## src/rtl/grey_reader_pkg.sv

```systemverilog
// Shared constants for the grey-code counter reader: window selects, grey code points, FSM states.
package grey_pkg;

  localparam int NUM_DIGITS = 12;
  localparam int GREY_W     = 5;
  localparam int BCD_W      = 4;
  localparam int SEL_W      = 6;
  localparam int K_W        = 4;

  localparam logic [GREY_W-1:0] G0 = 5'b00000;
  localparam logic [GREY_W-1:0] G1 = 5'b00001;
  localparam logic [GREY_W-1:0] G2 = 5'b00011;
  localparam logic [GREY_W-1:0] G3 = 5'b00010;
  localparam logic [GREY_W-1:0] G4 = 5'b00110;
  localparam logic [GREY_W-1:0] G5 = 5'b00100;
  localparam logic [GREY_W-1:0] G6 = 5'b01100;
  localparam logic [GREY_W-1:0] G7 = 5'b01000;
  localparam logic [GREY_W-1:0] G8 = 5'b11000;
  localparam logic [GREY_W-1:0] G9 = 5'b10000;

  // Element k is the counter window select for digit slot k (k=0 is hunB, k=11 is ones).
  localparam logic [NUM_DIGITS-1:0][SEL_W-1:0] SEL_TABLE = {
    6'b000000, 6'b100010, 6'b100001, 6'b010011,
    6'b010010, 6'b010001, 6'b001011, 6'b001010,
    6'b001001, 6'b000111, 6'b000110, 6'b000101
  };

  localparam logic [K_W-1:0] LAST_K = K_W'(NUM_DIGITS - 1);

  typedef enum logic [1:0] {
    IDLE,
    DRIVE,
    CAPTURE,
    DONE
  } state_e;

endpackage

```

## src/rtl/grey_digit_decode.sv

```systemverilog
// Combinational 5-bit grey digit to BCD decoder; any non-code point yields 4'hF with o_bad set.
module grey_digit_decode
  import grey_pkg::*;
(
  input  logic [GREY_W-1:0] i_grey,
  output logic [BCD_W-1:0]  o_bcd,
  output logic              o_bad
);

  always_comb begin
    o_bcd = 4'hF;
    o_bad = 1'b0;
    case (i_grey)
      G0:      o_bcd = 4'd0;
      G1:      o_bcd = 4'd1;
      G2:      o_bcd = 4'd2;
      G3:      o_bcd = 4'd3;
      G4:      o_bcd = 4'd4;
      G5:      o_bcd = 4'd5;
      G6:      o_bcd = 4'd6;
      G7:      o_bcd = 4'd7;
      G8:      o_bcd = 4'd8;
      G9:      o_bcd = 4'd9;
      default: o_bad = 1'b1;
    endcase
  end

endmodule

```

## src/rtl/grey_reader.sv

```systemverilog
// Steps the counter's byte window, decodes 12 grey digits and presents a 48-bit BCD frame.
// Optional guard-bit cross-check is enabled by defining GREY_READER_XCHK_EN.
//
// state   | meaning
// IDLE    | o_sel parked at 000000, waiting for i_start
// DRIVE   | o_sel = SEL_TABLE[k], settle down-counter running
// CAPTURE | sample i_data into digit slot k on the next edge
// DONE    | o_valid pulse, frame outputs freshly loaded
module grey_reader
  import grey_pkg::*;
#(
  parameter int SETTLE     = 2,
  parameter int CONTINUOUS = 0
) (
  input  logic                        i_clk,
  input  logic                        i_rst,
  input  logic                        i_start,
  input  logic [7:0]                  i_data,
  output logic [SEL_W-1:0]            o_sel,
  output logic                        o_busy,
  output logic                        o_valid,
  output logic [NUM_DIGITS*BCD_W-1:0] o_bcd,
  output logic [NUM_DIGITS-1:0]       o_bad,
  output logic                        o_zero,
  output logic                        o_xerr
);

  localparam logic [2:0] SETTLE_LD = 3'(SETTLE - 1);

  state_e                        state_q, state_d;
  logic [K_W-1:0]                k_q, k_d;
  logic [2:0]                    cnt_q, cnt_d;
  logic [NUM_DIGITS*BCD_W-1:0]   work_bcd_q, work_bcd_d;
  logic [NUM_DIGITS-1:0]         work_bad_q, work_bad_d;
  logic                          work_zero_q, work_zero_d;
  logic [NUM_DIGITS*BCD_W-1:0]   out_bcd_q, out_bcd_d;
  logic [NUM_DIGITS-1:0]         out_bad_q, out_bad_d;
  logic                          out_zero_q, out_zero_d;

  logic [GREY_W-1:0]             grey_in;
  logic [BCD_W-1:0]              dec_bcd;
  logic                          dec_bad;
  logic                          unused_heartbeat;

  assign unused_heartbeat = i_data[0];

  // The ones window is shifted down one bit to make room for the tens guard pair.
  assign grey_in = (k_q == LAST_K) ? i_data[5:1] : i_data[6:2];

  grey_digit_decode u_decode (
    .i_grey (grey_in),
    .o_bcd  (dec_bcd),
    .o_bad  (dec_bad)
  );

`ifdef GREY_READER_XCHK_EN
  logic [1:0] prev_grey_q, prev_grey_d;
  logic       work_xerr_q, work_xerr_d;
  logic       out_xerr_q, out_xerr_d;
  logic       guard_err;

  always_comb begin
    guard_err = 1'b0;
    if (k_q == LAST_K) begin
      guard_err = (i_data[7:6] != prev_grey_q);
    end else if (k_q != '0) begin
      guard_err = (i_data[7] != prev_grey_q[0]);
    end
  end

  always_comb begin
    prev_grey_d = prev_grey_q;
    work_xerr_d = work_xerr_q;
    out_xerr_d  = out_xerr_q;
    if ((state_q == IDLE && i_start) || (state_q == DONE && CONTINUOUS != 0)) begin
      work_xerr_d = 1'b0;
    end else if (state_q == CAPTURE) begin
      prev_grey_d = grey_in[1:0];
      work_xerr_d = work_xerr_q | guard_err;
      if (k_q == LAST_K) begin
        out_xerr_d = work_xerr_d;
      end
    end
  end

  always_ff @(posedge i_clk) begin
    if (i_rst) begin
      prev_grey_q <= '0;
      work_xerr_q <= 1'b0;
      out_xerr_q  <= 1'b0;
    end else begin
      prev_grey_q <= prev_grey_d;
      work_xerr_q <= work_xerr_d;
      out_xerr_q  <= out_xerr_d;
    end
  end

  assign o_xerr = out_xerr_q;
`else
  assign o_xerr = 1'b0;
`endif

  always_comb begin
    state_d     = state_q;
    k_d         = k_q;
    cnt_d       = cnt_q;
    work_bcd_d  = work_bcd_q;
    work_bad_d  = work_bad_q;
    work_zero_d = work_zero_q;
    out_bcd_d   = out_bcd_q;
    out_bad_d   = out_bad_q;
    out_zero_d  = out_zero_q;
    o_sel       = '0;
    o_busy      = 1'b0;
    o_valid     = 1'b0;

    case (state_q)
      IDLE: begin
        if (i_start) begin
          state_d = DRIVE;
          k_d     = '0;
          cnt_d   = SETTLE_LD;
        end
      end

      DRIVE: begin
        o_busy = 1'b1;
        o_sel  = SEL_TABLE[k_q];
        if (cnt_q == '0) begin
          state_d = CAPTURE;
        end else begin
          cnt_d = cnt_q - 3'd1;
        end
      end

      CAPTURE: begin
        o_busy = 1'b1;
        o_sel  = SEL_TABLE[k_q];
        for (int s = 0; s < NUM_DIGITS; s++) begin
          if (k_q == K_W'(s)) begin
            work_bcd_d[(NUM_DIGITS-1-s)*BCD_W +: BCD_W] = dec_bcd;
            work_bad_d[NUM_DIGITS-1-s]                  = dec_bad;
          end
        end
        if (k_q == '0) begin
          work_zero_d = i_data[7];
        end
        if (k_q == LAST_K) begin
          // Final slot goes straight to the outputs so they are valid in the DONE cycle.
          state_d    = DONE;
          out_bcd_d  = work_bcd_d;
          out_bad_d  = work_bad_d;
          out_zero_d = work_zero_d;
        end else begin
          state_d = DRIVE;
          k_d     = k_q + K_W'(1);
          cnt_d   = SETTLE_LD;
        end
      end

      DONE: begin
        o_busy  = 1'b1;
        o_valid = 1'b1;
        if (CONTINUOUS != 0) begin
          state_d = DRIVE;
          k_d     = '0;
          cnt_d   = SETTLE_LD;
        end else begin
          state_d = IDLE;
        end
      end

      default: state_d = IDLE;
    endcase
  end

  always_ff @(posedge i_clk) begin
    if (i_rst) begin
      state_q     <= IDLE;
      k_q         <= '0;
      cnt_q       <= '0;
      work_bcd_q  <= '0;
      work_bad_q  <= '0;
      work_zero_q <= 1'b0;
      out_bcd_q   <= '0;
      out_bad_q   <= '0;
      out_zero_q  <= 1'b0;
    end else begin
      state_q     <= state_d;
      k_q         <= k_d;
      cnt_q       <= cnt_d;
      work_bcd_q  <= work_bcd_d;
      work_bad_q  <= work_bad_d;
      work_zero_q <= work_zero_d;
      out_bcd_q   <= out_bcd_d;
      out_bad_q   <= out_bad_d;
      out_zero_q  <= out_zero_d;
    end
  end

  assign o_bcd  = out_bcd_q;
  assign o_bad  = out_bad_q;
  assign o_zero = out_zero_q;

endmodule

```

## config.mk

```make
export PLATFORM = ihp-sg13g2
export DESIGN_NAME = grey_reader
export DESIGN_NICKNAME = d
export VERILOG_FILES = /design/src/rtl/grey_reader_pkg.sv /design/src/rtl/grey_digit_decode.sv /design/src/rtl/grey_reader.sv
export SDC_FILE = /design/constraint.sdc
export NUM_CORES = 1
export LEC_CHECK = 0
export ABC_AREA = 1
export BUFFER_PORTS_ARGS = -buffer_cell sg13g2_buf_2
export CELL_PAD_IN_SITES_DETAIL_PLACEMENT = 0
export CELL_PAD_IN_SITES_GLOBAL_PLACEMENT = 1
export CORE_MARGIN = 35
export CORE_UTILIZATION = 40
export DETAILED_ROUTE_END_ITERATION = 16
export HOLD_SLACK_MARGIN = 0.03
export PLACE_DENSITY = 0.81
export SLEW_MARGIN = 30
export SYNTH_ARGS = -nofsm -noshare
export SYNTH_HDL_FRONTEND = slang
export SYNTH_SLANG_ARGS = --single-unit
```

## constraint.sdc

```tcl
create_clock -name i_clk -period 2 [get_ports i_clk]
set_input_delay 0.4 -clock i_clk [delete_from_list [all_inputs] [get_ports i_clk]]
set_output_delay 0.4 -clock i_clk [all_outputs]
set_load 0.005 [all_outputs]
```

==> qor.yml, run 1 <==
outcome:
  outcome: "finished, violations left"
  violations: "max-fanout violations"
yosys:
  synth_area_um2: 11900
  ys_warn_count: 1
  synth.top_cell.area_share_pct: 54.5
  synth_area_per_cell_um2: 15.4
  synth_common_cells: "145 x o21ai_1, 132 x dfrbpq_1, 117 x nand2_1"
  synth_xor_area_share_pct: 0.245
  synth-seq-area-share_pct: 54.5
  syn_inst: 769
  synth.most_common_cell: "o21ai_1"
  ys_types: 27
  synthSimpleGateAreaFrac_pct: 19.2
  ys_ff_latch: 132
  yosys_most_used_dff: "dfrbpq_1"
  synth_comb_area_leader: "compound AO/OA/AOI/OAI gates"
  synthMuxAreaShare_pct: 0
  synth_compound_area_share_pct: 19.4
  synth.top_cells.by_area: "dfrbpq_1 54%, o21ai_1 11%, a21oi_1 7.7%"
  synth_top_cell_by_area: "dfrbpq_1"
placed_design:
  dp_slack_ns: 0.167
  place_congestion: 0.502
  portBuffers: 78
  hpwl_mm: 18.9
route:
  drtIter0Drc: 175
  ant_nets: 0
  vias: 5594
  first_pass_iters: 4
  wirelength_mm: 24.2
  wl_per_cell_um: 22.7
  drc_errors: 0
  viasPerCell: 5.26
critical_path:
  rrSetupSlack_ns: 0.20
  endpoint: "o_bad[7]"
  r2r_cells: 14
  worstSetupEndpointType: "flip-flop"
  worst_r2r_endpoint: "o_bad[7]"
  start_kind: "flip-flop"
  path_class: "reg2reg"
  r2r_start: "k_q[0]"
  worstPathArrival_ns: 2.04
  critPathMaxFanout: 8
  required_ns: 2.24
  startpoint: "k_q[0]"
timing:
  finalHoldViolCount: 0
  finalSetupViolations: 0
  holdWs_ns: 0.209
  drv_fanout: 1
  fmax_ghz: 0.555
  layout_setup_ws_ns: 0.200
  tns_ns: 0
  fin_skew_ns: 0.0132
  drv_slew: 0
  worst_pin_slew_ns: 0.445
  rsz0062_at_grt: "false"
  fin_crit_sh_pct: 90.0
  slew_headroom_pct: 82.3
  period_minus_slack_ns: 1.80
power_and_ir_drop:
  leakage_nw: 913
  clock_power_share_pct: 45.4
  combPwrFrac_pct: 4.4
  max-vdd-ir-drop_mv: 12.1
  p_per_area_nw_per_um2: 486
  switching_share_pct: 16.5
  seqPwrFrac_pct: 50.2
  p_sw_mw: 1.22
  power.total_mw: 7.38
  intPower_mw: 6.16
finish:
  fin_util_pct: 53.1
  layout-drive-gt1-share_pct: 15.1
  layout.nets: 1072
  diodes: 0
  fill_cells: 1665
  area_growth_pct: 27.9
clock_network:
  clock-root-buffer: "buf_8"
  cts.repair.resized: 0
  clock_latency_ns: 0.37
  cts_tree: "done"
  clk_pin_slew_ns: 0.02
  h-tree-depth: 5
  cts_hold_buf: 0
  cts_setup_buffers: 0
  cts_buffers: 49
  clkSinkCount: 132
  cts_max_path_buffers: 3
global_route:
  grt_overflow: 0
  antenna_found_initial: 0
  grt_start_max_net_pins: 17
  grt_pass1_wl_mm: 37.5
  grt_pass1_vias: 5821
  grt_usage_pct: 5.54
hold_path:
  hold_depth: 2
  min-delay-start: "i_rst"
  hold_path.class: "in2reg"
job:
  drv_cap: 0
die:
  n_tap_cell: 0
  start_util_pct: 41.5
  core.rowCount: 44
  core_area_um2: 28600
  pin_count: 81
  die_y_um: 242
  die_area_um2: 58700
  chipWidth_um: 242
[per-layer routing]
metal / wire length, um / vias to the layer above / track usage [%] / part of all wire, %
Metal5: 0 / - / 0 / 0
Metal4: 320 / 0 / 0.0735 / 1.3
Metal3: 11500 / 42 / 9.75 / 47
Metal2: 12400 / 2428 / 12.6 / 51
Metal1: - / 3124 / - / -
[power by group through the flow]
| stage | registers (mW) | clock network (mW) | logic, mW |
|---|---|---|---|
| after global placement | 3.73 | 0 | 0.323 |
| after CTS | 3.70 | 3.38 | 0.327 |
| after floorplan | 3.72 | 0 | 0.241 |
| after global routing | 3.71 | 3.52 | 0.377 |
| after detailed placement | 3.73 | 0 | 0.326 |
| final | 3.70 | 3.35 | 0.328 |
[final cells by class]
type	count	area, um2	area share, %
flip-flops and latches	132	6470	42.6
multi-input cells	537	4610	30.4
clock buffers	49	1500	9.90
repair buffers	165	1370	9.02
tie cells	133	965	6.36
inverters	43	247	1.62
clock inverters	4	21.8	0.143
[per-stage QoR]
step / cell area [um2] / std cells
global placement: 13600 / 1008
floorplan: 12800 / 900
detailed placement: 13600 / 1008
CTS: 15200 / 1061
global route: 15200 / 1063
finish: 15200 / 1063
[flip-flops by register name, summed over array words and instances, names as in the netlist, named ones only]
register / count
k_q: 4
o_bad: 12
state_q: 2
work_bad_q: 11
work_zero_q: 1
work_bcd_q: 44
o_zero: 1
cnt_q: 3
o_bcd: 48
[worst min path at each step]
stage          endpoint
3_5_place_dp   cnt_q[2]
4_1_cts          k_q[0]
2_1_floorplan  cnt_q[2]
6_report         k_q[0]
3_3_place_gp   cnt_q[2]
5_1_grt          k_q[0]
[logic make-up after synthesis]
kind of cell	count (synthesis)
xor gates and xnor gates	2
other	2
DFF	132
and+or+nand+nor	283
AOI/OAI and AO/OA	252
buffers and inverters	98
[cells in the final DEF, fill, tap and decap left out]
cell      netlist  routed
buf_1          42      81
o21ai_1       145     145
a21o_1          2       2
dfrbpq_1      132     132
buf_4           4       1
nand2b_1       24      24
nor3_2          2       2
a22oi_1         3       3
a21oi_1       101     101
inv_4           1       1
nor3_1          8       8
nand3_1        27      27
nand3b_1        1       1
nand2_2        17      17
xnor2_1         2       2
nor2_2          3       3
buf_2           3      82
tielo           1       1
inv_1          38      42
buf_8           6      34
nor2_1         73      73
a21oi_2         1       1
tiehi           1     132
nand2_1       117     117
nor2b_1        10      10
inv_2           4       4
buf_16          0      16
and3_1          1       1
[critical path, stage by stage (launching register included)]
cell,delay (ns)
dfrbpq_1,0.24
nand2_2,0.14
nor2_2,0.16
buf_2,0.13
nand2_1,0.05
nand2_1,0.06
a21oi_1,0.08
nand2_2,0.06
nand3_1,0.11
buf_2,0.16
buf_2,0.12
buf_1,0.12
nand2_1,0.05
o21ai_1,0.08
a21oi_1,0.09
(Power assumes the default switching activity.)
==> inputs of run 2 (changes only) <==
==> constraint.sdc (replaced) <==
create_clock -name i_clk -period 2 [get_ports i_clk]
set_input_delay 0.5 -clock i_clk [delete_from_list [all_inputs] [get_ports i_clk]]
set_output_delay 0.5 -clock i_clk [all_outputs]
set_load 0.005 [all_outputs]
==> run 2 against run 1 <==
The run still ends with max-fanout violations unresolved. First-iteration DRC count increased by 12%. Routed wire length up 2.4%. Worst hold slack better by 0.064 ns. Power about the same. Via count rose by 0.95%. Critical path type unchanged. Largest cell class unchanged. Highest routed layer unchanged.
==> qor.yml, run 2 (synthesis results as in run 1) <==
outcome:
  outcome: "finished, violations left"
  violations: "max-fanout violations"
global_route:
  grt_pass1_vias: 5873  # +0.89%
  grt_overflow: 0  # unchanged
  antenna_found_initial: 0  # unchanged
  grt_usage_pct: 5.68  # +0.14 points
  grt_start_max_net_pins: 17  # unchanged
  grt_pass1_wl_mm: 38.3  # +2.1%
timing:
  drv_slew: 0  # unchanged
  rsz0062_at_grt: "false"
  fmax_ghz: 0.578  # +4.0%
  layout_setup_ws_ns: 0.269  # +0.0689 ns
  fin_skew_ns: 0.0201  # +0.00689 ns
  worst_pin_slew_ns: 0.428  # -0.0168 ns
  drv_fanout: 1  # unchanged
  tns_ns: 0  # unchanged
  slew_headroom_pct: 82.9  # +0.67 points
  finalHoldViolCount: 0  # unchanged
  fin_crit_sh_pct: 86.6  # -3.4 points
  finalSetupViolations: 0  # unchanged
  period_minus_slack_ns: 1.73  # -0.0689 ns
finish:
  layout.nets: 1071  # -0.093%
  diodes: 0  # unchanged
  area_growth_pct: 27.9  # about the same
  stdcell_area_um2: 15200  # about the same
  final_common_cell: "o21ai_1"
  final_cell_mix: "145 x o21ai_1, 132 x dfrbpq_1, 132 x tiehi"
  largest_register_ffs: 48  # unchanged
  layout-drive-gt1-share_pct: 15.6  # +0.49 points
  fill_cells: 1657  # -0.48%
  instances_no_fill: 1062  # -0.094%
clock_network:
  clock_latency_ns: 0.38  # about the same
  cts_max_path_buffers: 3  # unchanged
  h-tree-depth: 5  # unchanged
  clock-root-buffer: "buf_8"
  cts_setup_buffers: 0  # unchanged
  cts_hold_buf: 0  # unchanged
  cts_buffers: 49  # unchanged
  clk_pin_slew_ns: 0.02  # about the same
  clkSinkCount: 132  # unchanged
  cts_tree: "done"
power_and_ir_drop:
  leakage_nw: 917  # +0.40%
  p_sw_mw: 1.22  # -0.18%
  switching_share_pct: 16.5  # -0.029 points
  clock_power_share_pct: 45.3  # about the same
  p_per_area_nw_per_um2: 486  # about the same
  seqPwrFrac_pct: 50.2  # about the same
  combPwrFrac_pct: 4.5  # about the same
  intPower_mw: 6.16  # about the same
  power.total_mw: 7.38  # about the same
  max-vdd-ir-drop_mv: 33.0  # +170%
route:
  wl_per_cell_um: 23.3  # +2.5%
  drc_errors: 0  # unchanged
  drtIter0Drc: 196  # +12%
  vias: 5647  # +0.95%
  wirelength_mm: 24.7  # +2.4%
  ant_nets: 0  # unchanged
  first_pass_iters: 4  # unchanged
  viasPerCell: 5.32  # +1.0%
die:
  core_area_um2: 28600  # unchanged
  n_tap_cell: 0  # unchanged
  core.rowCount: 44  # unchanged
  die_area_um2: 58700  # unchanged
  die_y_um: 242  # unchanged
  pin_count: 81  # unchanged
  start_util_pct: 41.5  # unchanged
  chipWidth_um: 242  # unchanged
placed_design:
  dpl-instance-area_um2: 13700  # about the same
  portBuffers: 78  # unchanged
  place_congestion: 0.499  # -0.46%
  dp_slack_ns: 0.137  # -0.0294 ns
  hpwl_mm: 19.2  # +1.7%
  dp.cells: 1009  # +0.099%
critical_path:
  start_kind: "flip-flop"
  path_class: "reg2reg"
  required_ns: 2.24  # about the same
  worstPathArrival_ns: 1.97  # -0.07 ns
  worstSetupEndpointType: "flip-flop"
  critPathMaxFanout: 8  # unchanged
hold_path:
  hold_path.class: "reg2reg"
job:
  drv_cap: 0  # unchanged
-- run 2: final timing paths --
check	cells after the start	slack (ns)	end	start
min reg2reg	2	0.27	cnt_q[2]	cnt_q[2]
min	2	0.27	cnt_q[2]	cnt_q[2]
max	14	0.27	o_bcd[4]	k_q[1]
max reg2reg	14	0.27	o_bcd[4]	k_q[1]
-- run 2: metrics by stage --
stage | hold slack [ns] | util [%]
6_report | 0.273 | 53.1
5_1_grt | 0.227 | 53.1
4_1_cts | 0.275 | 53.1
3_5_place_dp | 0.266 | 47.8
3_3_place_gp | 0.265 | 47.8
2_1_floorplan | 0.255 | -
-- run 2: area by class of cell --
cell class                      count  area (um2)  share of cell area (%)
Sequential cell                   132        6470                    42.6
Multi-Input combinational cell    537        4610                    30.4
Clock buffer                       49        1500                    9.91
Timing Repair Buffer              164        1370                    9.00
Tie cell                          133         965                    6.36
Inverter                           43         247                    1.63
Clock inverter                      4        21.8                   0.143
-- run 2: critical path, cell delays in order (launching register included) --
cell      delay, ns
dfrbpq_1       0.24
nand2_2        0.11
inv_4          0.04
nand2_2        0.11
buf_1          0.12
nand2_1        0.05
nand2_2        0.06
nor2_1         0.12
nand2_1        0.07
nand3_1        0.07
buf_2          0.16
buf_1          0.16
nand3_1        0.13
nand2_1        0.08
a21oi_1        0.07
-- run 2: metal layers --
metal   part of all wire [%]  routed length, um  global-route usage [%]
Metal4                   1.6                405                       0
Metal5                     0                  0                       0
Metal3                    47              11600                    9.72
Metal2                    51              12700                    13.3
-- run 2: what timing repair did --
action	in CTS	in global routing
resized for setup	0	3
endpoints found under the setup margin	0	44
endpoints found under the hold margin	0	0
-- run 2: power groups by stage --
| stage | clock (mW) | combinational, mW | sequential, mW |
|---|---|---|---|
| floorplan | 0 | 0.241 | 3.72 |
| global placement | 0 | 0.321 | 3.73 |
| detailed placement | 0 | 0.325 | 3.73 |
| CTS | 3.38 | 0.328 | 3.70 |
| global route | 3.52 | 0.378 | 3.70 |
| finish | 3.34 | 0.331 | 3.70 |
